==> src/rtl/mlsu_req_arbiter.sv <==
// rtl/mlsu_req_arbiter.sv - round-robin arbiter in front of the MLSU request pre-decoder
// Holds each grant until the pre-decoder's last tile; caps and direction-locks in-flight requests.
module mlsu_req_arbiter #(
   parameter int NUM_REQ         = 2,
   parameter int MAX_OUTSTANDING = 4,
   parameter type mlsu_init_req_t = logic,
   localparam int SW = $clog2(NUM_REQ),
   localparam int CW = $clog2(MAX_OUTSTANDING + 1)
) (
   input  logic                 clk_i,
   input  logic                 rst_i,
   input  logic [NUM_REQ-1:0]   req_valid_i,
   output logic [NUM_REQ-1:0]   req_ready_o,
   input  logic [NUM_REQ-1:0]   req_is_load_i,
   input  mlsu_init_req_t       req_i [NUM_REQ],
   output logic                 out_valid_o,
   input  logic                 out_ready_i,
   output mlsu_init_req_t       out_o,
   output logic [SW-1:0]        out_src_o,
   input  logic                 cpl_valid_i,
   output logic [CW-1:0]        outstanding_o,
   output logic                 idle_o
);

   typedef logic [CW-1:0] cnt_t;
   typedef enum logic {S_IDLE = 1'b0, S_LOCKED = 1'b1} state_t;

   state_t          r_state;
   logic [SW-1:0]   r_grant;
   logic [SW-1:0]   r_rr_ptr;
   cnt_t            r_cnt;
   logic            r_dir;

   logic [NUM_REQ-1:0] w_elig;
   logic               w_has_room;
   logic               w_found;
   logic [SW-1:0]      w_pick;
   int                 w_j;
   logic               w_acc;
   cnt_t               w_cnt_nxt;

   // A mismatched direction is only eligible once the pipe has fully drained.
   always_comb begin
      w_has_room = (r_cnt < cnt_t'(MAX_OUTSTANDING));
      for (int k = 0; k < NUM_REQ; k++) begin
         w_elig[k] = req_valid_i[k] && w_has_room &&
                     ((r_cnt == '0) || (req_is_load_i[k] == r_dir));
      end
   end

   always_comb begin
      w_found = 1'b0;
      w_pick  = '0;
      w_j     = 0;
      for (int i = 0; i < NUM_REQ; i++) begin
         w_j = int'(r_rr_ptr) + i;
         if (w_j >= NUM_REQ) w_j = w_j - NUM_REQ;
         if (!w_found && w_elig[w_j]) begin
            w_found = 1'b1;
            w_pick  = SW'(w_j);
         end
      end
   end

   assign w_acc = (r_state == S_LOCKED) && out_ready_i;

   always_comb begin
      w_cnt_nxt = r_cnt;
      if (w_acc && !cpl_valid_i) begin
         w_cnt_nxt = r_cnt + cnt_t'(1);
      end else if (!w_acc && cpl_valid_i && (r_cnt != '0)) begin
         w_cnt_nxt = r_cnt - cnt_t'(1);
      end
   end

   always_ff @(posedge clk_i) begin
      if (rst_i) begin
         r_state  <= S_IDLE;
         r_grant  <= '0;
         r_rr_ptr <= '0;
         r_cnt    <= '0;
         r_dir    <= 1'b0;
      end else begin
         if (r_state == S_IDLE) begin
            if (w_found) begin
               r_grant <= w_pick;
               r_dir   <= req_is_load_i[w_pick];
               r_state <= S_LOCKED;
            end
         end else if (out_ready_i) begin
            r_rr_ptr <= (r_grant == SW'(NUM_REQ - 1)) ? '0 : r_grant + SW'(1);
            r_state  <= S_IDLE;
         end
         r_cnt <= w_cnt_nxt;
      end
   end

   always_comb begin
      for (int k = 0; k < NUM_REQ; k++) begin
         req_ready_o[k] = (r_state == S_LOCKED) && (r_grant == SW'(k)) && out_ready_i;
      end
   end

   assign out_valid_o   = (r_state == S_LOCKED);
   assign out_o         = req_i[r_grant];
   assign out_src_o     = r_grant;
   assign outstanding_o = r_cnt;
   assign idle_o        = (r_state == S_IDLE) && (r_cnt == '0);

   a_valid_hold: assert property (@(posedge clk_i) disable iff (rst_i)
      (out_valid_o && !out_ready_i) |=> out_valid_o);
   a_one_ready: assert property (@(posedge clk_i) disable iff (rst_i)
      $countones(req_ready_o) <= 1);
   a_cnt_max: assert property (@(posedge clk_i) disable iff (rst_i)
      r_cnt <= cnt_t'(MAX_OUTSTANDING));
   a_cpl_underflow: assert property (@(posedge clk_i) disable iff (rst_i)
      (cpl_valid_i && (r_cnt == '0)) |-> w_acc)
      else $warning("cpl_valid_i with no request outstanding");

endmodule

==> config.mk <==
export PLATFORM = asap7
export DESIGN_NAME = mlsu_req_arbiter
export DESIGN_NICKNAME = d
export VERILOG_FILES = /design/src/rtl/mlsu_req_arbiter.sv
export SDC_FILE = /design/constraint.sdc
export NUM_CORES = 1
export LEC_CHECK = 0
export ABC_AREA = 1
export CAP_MARGIN = 20
export CORE_MARGIN = 1
export CORE_UTILIZATION = 41
export CORNER = WC
export DETAILED_ROUTE_END_ITERATION = 10
export DONT_BUFFER_PORTS = 1
export PLACE_DENSITY_LB_ADDON = 0.2
export SYNTH_ARGS = -nofsm -noshare
export SYNTH_HDL_FRONTEND = slang
export SYNTH_SLANG_ARGS = --single-unit
==> constraint.sdc <==
# times in ps, capacitances in fF
create_clock -name clk_i -period 840 [get_ports clk_i]
set_clock_uncertainty 20 [all_clocks]
set_input_delay 0 -clock clk_i [delete_from_list [all_inputs] [get_ports clk_i]]
set_output_delay 0 -clock clk_i [all_outputs]
set_load 3 [all_outputs]
==> qor.yml, run 1 <==
status: "finished, final reports clean"
core_um2: 19.60
synth.avg_cell_area_um2: 0.1191
grt_max_degree: 7
post-place-cells: 102
syn_inst: 72
powerDensity_nw_per_um2: 2906
synth-seq-cells: 7
synth_cell_types: 24
cp_slowest_stage_delay_ps: 107
crit_path_top_delay_cell: "DFFHQNx1"
vias_per_cell: 5.118
cap_violations: 0
firstDrtPassIters: 2
ir_drop_uv: 753.8
dr.first_iter.drc_count: 16
hold_ws_ps: 3.457
cts_inserted_buffers: 3
place_hpwl_um: 124.5
timing.final.crit_share_pct: 46.03
cts.root.buffer_cell: "BUFx2"
p_leak_nw: 113.8
overflow: 0
yosys_warnings: 1
wl_m2_um: 59
yosysSeqAreaShare_pct: 23.81
p_clk_share_pct: 22.3
final-setup-viol-count: 0
std_cell_rows: 16
switching_share_pct: 38.72
cts.sinks: 7
cts_resized: 0
setup_ws_ps: 453.4
dieArea_um2: 43.19
fillers: 120
vias: 609
cp-end-kind: "flip-flop"
start_util_pct: 43.75
placed_cell_area_um2: 9.171
relSlewSlack_pct: 57.88
path_clk_slew_ps: 25
final_cells: 119
insertion_delay_ps: 55
final_cell_area_um2: 10.41
antenna_cells: 0
area_growth_pct: 21.43
synth_nets: 82
synthFlopType: "DFFHQNx1"
drc: 0
m3_wirelength_um: 73
grt_pass1_wl_um: 267
io_pins: 19
globalplace.congestion: 0.4739
wl_um: 159
hold_path.class: "input pin to flip-flop"
critical_path_class: "flip-flop to flip-flop"
die_h_um: 6.572
cp_data_required_time_ps: 861
post-cts-setup-buffer-count: 0
drive_gt1_share_pct: 40.23
io_buffers: 0
internal_power_uw: 18.42
crit_arrival_ps: 408
total_power_uw: 30.25
fin_crit_ps: 386.6
setup_tns_ps: 0
cts_tree: "built"
clockBufferDepth: 2
htree_levels: 1
start_kind: "flip-flop"
final_net_count: 98
post-route-util_pct: 53.13
seq_area_um2: 2.041
pre_cts_slack_ps: 472.5
multi_input_area_um2: 5.380
routedWlPerCell_um: 1.336
path_max_fanout: 5
hold_viol: 0
pwr-share-comb_pct: 43.1
p_sw_uw: 11.71
slew_viol_final: 0
ant_nets: 0
crit_path_cell_trace: "XNOR2x2, AOI21x1, OAI21x1, INVx1, NAND2x1, BUFx2, AOI21x1, BUFx2"
dr_wl_m4_um: 14
syn-cell-area_um2: 8.573
worstMarginPinSlew_ps: 134.8
grt_use_total_pct: 5.107
seqPwrFrac_pct: 34.6
postSynth.asyncResetShare_pct: 0
grt_setup_unrepaired: "false"
max_freq_ghz: 2.586
grt_pass1_vias: 632
die_w_um: 6.572
## what timing repair did
action | in CTS | in global routing
setup endpoints to repair | 0 | 0
hold buffers | 13 | 0
endpoints found under the hold margin | 7 | 0
## final timing paths
path | start | to | slack (ps) | cells past startpoint
max | r_dir | r_dir | 453 | 8
min reg2reg | r_rr_ptr | r_rr_ptr | 94 | 2
min | rst_i | outstanding_o[0] | 3 | 5
max reg2reg | r_dir | r_dir | 453 | 8
## cell usage after synthesis, types with 2 or more instances
cell | count | area share (%)
NOR2x1 | 3 | 3.1
AO21x1 | 3 | 3.1
DFFHQNx1 | 7 | 24
NAND2x2 | 2 | 3.4
XOR2x2 | 2 | 3.7
OAI21x1 | 7 | 9.5
NAND2x1 | 4 | 4.1
AND2x4 | 2 | 3.4
AND3x1 | 3 | 3.1
OR3x1 | 2 | 2.0
INVx1 | 14 | 7.1
NOR2x2 | 2 | 3.4
AOI21x1 | 7 | 9.5
AND2x2 | 3 | 3.1
XNOR2x2 | 2 | 3.7
## critical path: cells and delay by family, from the launching register on
family / cells / cell delay (ps)
flip-flops: 1 / 107
buffers and inverters: 3 / 88
XOR/XNOR: 1 / 70
AO/OA/AOI/OAI: 3 / 71
AND/OR/NAND/NOR: 1 / 17
## power groups by stage
stage / clock (mW) / sequential [mW] / combinational [mW]
floorplan: 0 / 0.0103 / 0.0120
global placement: 0 / 0.0107 / 0.0117
detailed placement: 0 / 0.0107 / 0.0118
CTS: 0.00684 / 0.0105 / 0.0131
global route: 0.00721 / 0.0106 / 0.0137
finish: 0.00675 / 0.0105 / 0.0130
## cell families after synthesis
group	count (synthesis)	synth area share, %
XOR/XNOR	4	7.483
AO/OA/AOI/OAI	21	27.89
flip-flops	7	23.81
AND/OR/NAND/NOR	22	27.38
buffers and inverters	18	13.44
## layout by cell type (no fill, tap or decap)
master and count:
INVx1 14, INVx8 1, OAI21x1 7, AND3x1 3, OA21x2 1, NOR2x1 3
DFFHQNx1 7, XNOR2x2 2, AND2x4 2, NAND2x1 4, NAND3x1 1, AO21x1 3
OA211x2 1, XOR2x2 2, AOI21x1 7, INVx2 1, AO21x2 1, NOR2x2 2
AND2x2 3, AOI211x1 1, NAND2x2 2, OR3x1 2, BUFx2 17
## layout make-up
type                       instances  share of cell area, %
clock buffer                       4                  2.801
inverter                          16                  7.843
multi-input combinational         47                  51.68
sequential                         7                  19.61
tap                               32                  8.964
timing repair buffer              13                  9.104
## layer usage
| layer | global-route usage (%) | part of all wire, % | up-vias |
|---|---|---|---|
| M1 | - | - | 256 |
| M2 | 9.806 | 37 | 310 |
| M3 | 9.506 | 46 | 27 |
| M4 | 3.564 | 8.8 | 16 |
| M5 | 2.333 | 6.9 | 0 |
| M6 | 0 | 0 | 0 |
| M7 | 0 | 0 | - |
## sequential cells by signal, indices dropped and copies added, names as in the netlist
register and flops:
outstanding_o 3, out_src_o 1, out_valid_o 1, r_dir 1, r_rr_ptr 1
Note: power is estimated with default switching activity, not from simulation.
==> run 2: changes to the inputs <==
--- a/config.mk
+++ b/config.mk
@@ -5,7 +5,7 @@
 export SDC_FILE = /design/constraint.sdc
 export NUM_CORES = 1
 export LEC_CHECK = 0
-export ABC_AREA = 1
+export ABC_AREA = 0
 export CAP_MARGIN = 20
 export CORE_MARGIN = 1
 export CORE_UTILIZATION = 41
==> constraint.sdc (replaced) <==
# times in ps, capacitances in fF
create_clock -name clk_i -period 394 [get_ports clk_i]
set_clock_uncertainty 20 [all_clocks]
set_input_delay 0 -clock clk_i [delete_from_list [all_inputs] [get_ports clk_i]]
set_output_delay 0 -clock clk_i [all_outputs]
set_load 3 [all_outputs]
==> qor.yml, run 2 <==
status: "finished, final reports clean"
final_net_count: 93  # -5.1%
path_max_fanout: 10  # +5
drc: 0  # unchanged
yosysSeqAreaShare_pct: 26.67  # +2.9 points
grt_max_degree: 11  # +4
crit_path_top_delay_cell: "DFFHQNx1"
dieArea_um2: 39.94  # -7.5%
antenna_cells: 0  # unchanged
synthTopCellsByCount: "INVx1 (8), DFFHQNx1 (7), AND3x1 (5), AO21x1 (5)"
timing.final.crit_share_pct: 96.49  # +50 points
core_um2: 17.28  # -12%
crit_arrival_ps: 402  # -7 ps
setup_tns_ps: 0  # unchanged
crit_path_cell_trace: "AND3x1, OA211x2, OAI21x1, BUFx2, AND4x2, BUFx2"
path_clk_slew_ps: 25  # about the same
yosys-top-cells-area: "DFFHQNx1 (27%), AND3x1 (5.7%), AO21x1 (5.7%)"
hold_buffers: 15  # +2
worstMarginPinSlew_ps: 117.6  # -17.18 ps
final-setup-viol-count: 0  # unchanged
routedWlPerCell_um: 1.411  # +5.6%
grt_pass1_wl_um: 253  # -5.2%
yosys_warnings: 1  # unchanged
cp_data_required_time_ps: 415  # -446 ps
insertion_delay_ps: 55  # about the same
overflow: 0  # unchanged
die_h_um: 6.320  # -3.8%
p_clk_share_pct: 29.5  # +7.2 points
crit_top_cell: "BUFx2"
setup_ws_ps: 13.82  # -439.5 ps
largest_reg_flops: 3  # unchanged
cts.root.buffer_cell: "BUFx2"
grt_use_total_pct: 5.129  # +0.023 points
cap_violations: 0  # unchanged
cp-end-kind: "flip-flop"
globalplace.congestion: 0.4676  # -1.3%
p_sw_uw: 15.01  # +28%
fin_crit_ps: 380.2  # -6.458 ps
syn_inst: 62  # -14%
synth_nets: 72  # -12%
fillers: 112  # -6.7%
wl_um: 158  # -0.63%
postSynth.asyncResetShare_pct: 0  # unchanged
synth.largest_area_cell: "DFFHQNx1"
htree_levels: 1  # unchanged
relSlewSlack_pct: 63.25  # +5.4 points
firstDrtPassIters: 2  # unchanged
hold_viol: 0  # unchanged
cts_inserted_buffers: 3  # unchanged
yosys.cell_count.top_type: "INVx1"
internal_power_uw: 33.99  # +84%
cp_slowest_stage_delay_ps: 123  # +16 ps
post-cts-setup-buffer-count: 0  # unchanged
critical_path_class: "flip-flop to flip-flop"
seqPwrFrac_pct: 39.7  # +5.1 points
drive_gt1_share_pct: 50.00  # +9.8 points
area_growth_pct: 29.53
powerDensity_nw_per_um2: 4954  # +70%
synth-seq-cells: 7  # unchanged
vias_per_cell: 5.607  # +9.6%
grt_setup_unrepaired: "false"
max_freq_ghz: 2.630  # +1.7%
syn-cell-area_um2: 7.654  # -11%
mostFrequentLayoutCells: "BUFx2 (21), INVx1 (8), DFFHQNx1 (7), AND3x1 (5), AO21x1 (5)"
synthFlopType: "DFFHQNx1"
final_common_cell: "BUFx2"
synth_top_area_share_pct: 26.67  # +2.9 points
pre_cts_slack_ps: 59.31  # -413.2 ps
synth_cell_types: 23  # -4.2%
p_leak_nw: 113.9  # +0.15%
hold_path.class: "input pin to flip-flop"
die_w_um: 6.320  # -3.8%
slew_viol_final: 0  # unchanged
ant_nets: 0  # unchanged
std_cell_rows: 15  # -1
cts_resized: 0  # unchanged
final_cells: 112  # -5.9%
pwr-share-comb_pct: 30.8  # -12 points
vias: 628  # +3.1%
switching_share_pct: 30.56  # -8.2 points
cts_tree: "built"
reg2reg_slack_ps: 14  # -440 ps
post-place-cells: 93  # -8.8%
start_util_pct: 44.30  # +0.55 points
dr.first_iter.drc_count: 1  # -15
grt_pass1_vias: 596  # -5.7%
io_buffers: 0  # unchanged
ir_drop_uv: 1436  # +91%
start_kind: "flip-flop"
synth.avg_cell_area_um2: 0.1235  # +3.7%
clockBufferDepth: 2  # unchanged
place_hpwl_um: 121.9  # -2.1%
cts.sinks: 7  # unchanged
io_pins: 19  # unchanged
## run 2: cell types whose count changed in the layout (fill, tap and decap cells not counted), moves of 3 or more
cell / delta
INVx1: -6
OAI21x1: -5
AND4x2: +3
OA21x2: +3
NOR2x1: -3
BUFx2: +4
AOI21x1: -5
## run 2: stage by stage
step / power (mW) / hold WS (ps) / cell area (um2) / util (%)
CTS: 0.04927 / 0.9200 / 9.914 / 57.38
finish: 0.04911 / 0.9236 / 9.914 / 57.38
floorplan: 0.03104 / -28.68 / 7.655 / -
detailed placement: 0.03251 / -27.82 / 8.529 / 49.37
global placement: 0.03248 / -28.01 / 8.529 / 49.37
global route: 0.05045 / 2.827 / 9.914 / 57.38
## run 2: cells by family after synthesis
kind of cell	count (synthesis)	synth area share (%)
compound gates	19	29.33
xor+xnor	3	6.286
buf+inv	10	7.238
flops	7	26.67
simple gates	23	30.48
## run 2: path summary, 6_finish.rpt
path | startpoint | to | cells past startpoint
hold / removal | out_ready_i | out_valid_o | 4
hold reg to reg | r_rr_ptr | r_rr_ptr | 2
setup reg to reg | outstanding_o[2] | r_dir | 6
setup / recovery | outstanding_o[2] | r_dir | 6
## run 2: area by class of cell
| cell class | count | area (um2) | share of cell area, % |
|---|---|---|---|
| flip-flops and latches | 7 | 2.041 | 20.59 |
| inverters | 9 | 0.4082 | 4.118 |
| multi-input cells | 45 | 5.059 | 51.03 |
| repair buffers | 17 | 1.239 | 12.50 |
| well taps | 30 | 0.8748 | 8.824 |
| clock buffers | 4 | 0.2916 | 2.941 |
## run 2: layer usage
metal	track usage (%)	wire, um	up-vias
M2	11.23	63	316
M4	3.402	22	10
M5	2.634	7	0
M6	0	0	0
M1	-	-	261
M3	8.288	64	41
M7	0	0	-
## run 2: power groups by stage
stage	logic (mW)	registers, mW	clock network (mW)
global placement	0.0124	0.0200	0
CTS	0.0151	0.0195	0.0146
detailed placement	0.0125	0.0200	0
floorplan	0.0113	0.0198	0
global route	0.0157	0.0196	0.0151
finish	0.0151	0.0195	0.0145
## run 2: critical path: cells and delay by family (launching register included)
kind / cells / cell delay, ps
buffers and inverters: 2 / 59
AND/OR/NAND/NOR: 2 / 95
flip-flops: 1 / 123
AO/OA/AOI/OAI: 2 / 70
==> run 3: changes to the inputs <==
--- a/config.mk
+++ b/config.mk
@@ -12,6 +12,7 @@
 export CORNER = WC
 export DETAILED_ROUTE_END_ITERATION = 10
 export DONT_BUFFER_PORTS = 1
+export MAX_ROUTING_LAYER = M5
 export PLACE_DENSITY_LB_ADDON = 0.2
 export SYNTH_ARGS = -nofsm -noshare
 export SYNTH_HDL_FRONTEND = slang
==> qor.yml, run 3 (synthesized netlist as in run 2, its figures left out) <==
status: "finished, final reports clean"
cp_data_required_time_ps: 415  # about the same
final_cell_area_um2: 9.914  # unchanged
ir_drop_uv: 1433  # -0.19%
final-setup-viol-count: 0  # unchanged
grt_setup_unrepaired: "false"
placed_cell_area_um2: 8.529  # unchanged
grt_pass1_wl_um: 254  # +0.40%
setup_tns_ps: 0  # unchanged
die_h_um: 6.320  # unchanged
mostFrequentLayoutCells: "BUFx2 (21), INVx1 (8), DFFHQNx1 (7), AND3x1 (5), AO21x1 (5)"
final_common_cell: "BUFx2"
drive_gt1_share_pct: 50.00  # unchanged
std_cell_rows: 15  # unchanged
post-place-cells: 93  # unchanged
max_freq_ghz: 2.631  # about the same
cts_resized: 0  # unchanged
cts.sinks: 7  # unchanged
worstMarginPinSlew_ps: 117.7  # +0.09923 ps
start_kind: "flip-flop"
hold_viol: 0  # unchanged
relSlewSlack_pct: 63.22  # about the same
crit_arrival_ps: 401  # about the same
start_util_pct: 44.30  # unchanged
slew_viol_final: 0  # unchanged
cp_slowest_stage_delay_ps: 123  # about the same
insertion_delay_ps: 55  # about the same
final_cells: 112  # unchanged
antenna_cells: 0  # unchanged
wl_um: 157  # -0.63%
htree_levels: 1  # unchanged
cts_tree: "built"
drc: 0  # unchanged
vias: 630  # +0.32%
cap_violations: 0  # unchanged
die_w_um: 6.320  # unchanged
crit_path_cell_trace: "AND3x1, OA211x2, OAI21x1, BUFx2, AND4x2, BUFx2"
firstDrtPassIters: 2  # unchanged
timing.final.crit_share_pct: 96.48  # about the same
grt_use_total_pct: 6.676  # +1.5 points
p_leak_nw: 113.9  # unchanged
clockBufferDepth: 2  # unchanged
grt_pass1_vias: 593  # -0.50%
place_hpwl_um: 121.9  # unchanged
vias_per_cell: 5.625  # +0.32%
routedWlPerCell_um: 1.402  # -0.63%
cp-end-kind: "flip-flop"
hold_ws_ps: 0.9565  # +0.03293 ps
io_buffers: 0  # unchanged
powerDensity_nw_per_um2: 4952  # about the same
fillers: 112  # unchanged
largest_reg_flops: 3  # unchanged
hold_path.class: "input pin to flip-flop"
area_growth_pct: 29.53  # unchanged
cts.root.buffer_cell: "BUFx2"
ant_nets: 0  # unchanged
path_clk_slew_ps: 25  # about the same
grt_max_degree: 11  # unchanged
overflow: 0  # unchanged
crit_top_cell: "BUFx2"
path_max_fanout: 10  # unchanged
critical_path_class: "flip-flop to flip-flop"
crit_path_top_delay_cell: "DFFHQNx1"
dr.first_iter.drc_count: 1  # unchanged
globalplace.congestion: 0.5123  # +9.6%
final_net_count: 93  # unchanged
post-cts-setup-buffer-count: 0  # unchanged
critPathBufInv: 2  # unchanged
dieArea_um2: 39.94  # unchanged
core_um2: 17.28  # unchanged
cts_inserted_buffers: 3  # unchanged
path_delay_family: "flip-flops"
io_pins: 19  # unchanged
fin_crit_ps: 380.1  # -0.03650 ps
run 3: cell type report:
class	count	area [um2]	share of cell area, %
Multi-Input combinational cell	45	5.059	51.03
Timing Repair Buffer	17	1.239	12.50
Inverter	9	0.4082	4.118
Tap cell	30	0.8748	8.824
Clock buffer	4	0.2916	2.941
Sequential cell	7	2.041	20.59
run 3: timing repair:
action	4_1_cts	5_1_grt
hold buffers	15	0
endpoints found under the setup margin	0	0
endpoints found under the hold margin	7	0
run 3: final timing paths:
check	from	to	slack, ps	cells after the start
setup / recovery	outstanding_o[2]	r_dir	14	6
hold / removal	out_ready_i	out_valid_o	1	4
setup reg to reg	outstanding_o[2]	r_dir	14	6
hold reg to reg	r_rr_ptr	r_rr_ptr	110	2
run 3: worst register-to-register path, delay by kind of cell (launching register included):
family	cells	stage delay (ps)
flops	1	123
compound gates	2	70
simple gates	2	95
buf+inv	2	59
run 3: routing by layer:
metal	global-route usage (%)	up-vias	wire length, um
M3	8.210	43	62
M1	-	261	-
M7	-	-	0
M5	2.740	0	8
M2	11.88	316	67
M6	-	0	0
M4	2.680	10	18
run 3: stage by stage:
step                      util [%]  setup WS [ps]  total power, mW
after floorplan                  -          76.19          0.03104
after global placement       49.37          63.95          0.03248
after detailed placement     49.37          59.29          0.03251
after CTS                    57.38          16.61          0.04927
after global routing         57.38          7.621          0.05045
final                        57.38          13.85          0.04909
run 3: where the power goes:
group          switching, mW  internal (mW)  total [mW]  leakage, nW
Clock                0.00652        0.00795      0.0145         3.77
Sequential           0.00148         0.0180      0.0195         19.0
Combinational        0.00700        0.00803      0.0151         91.2
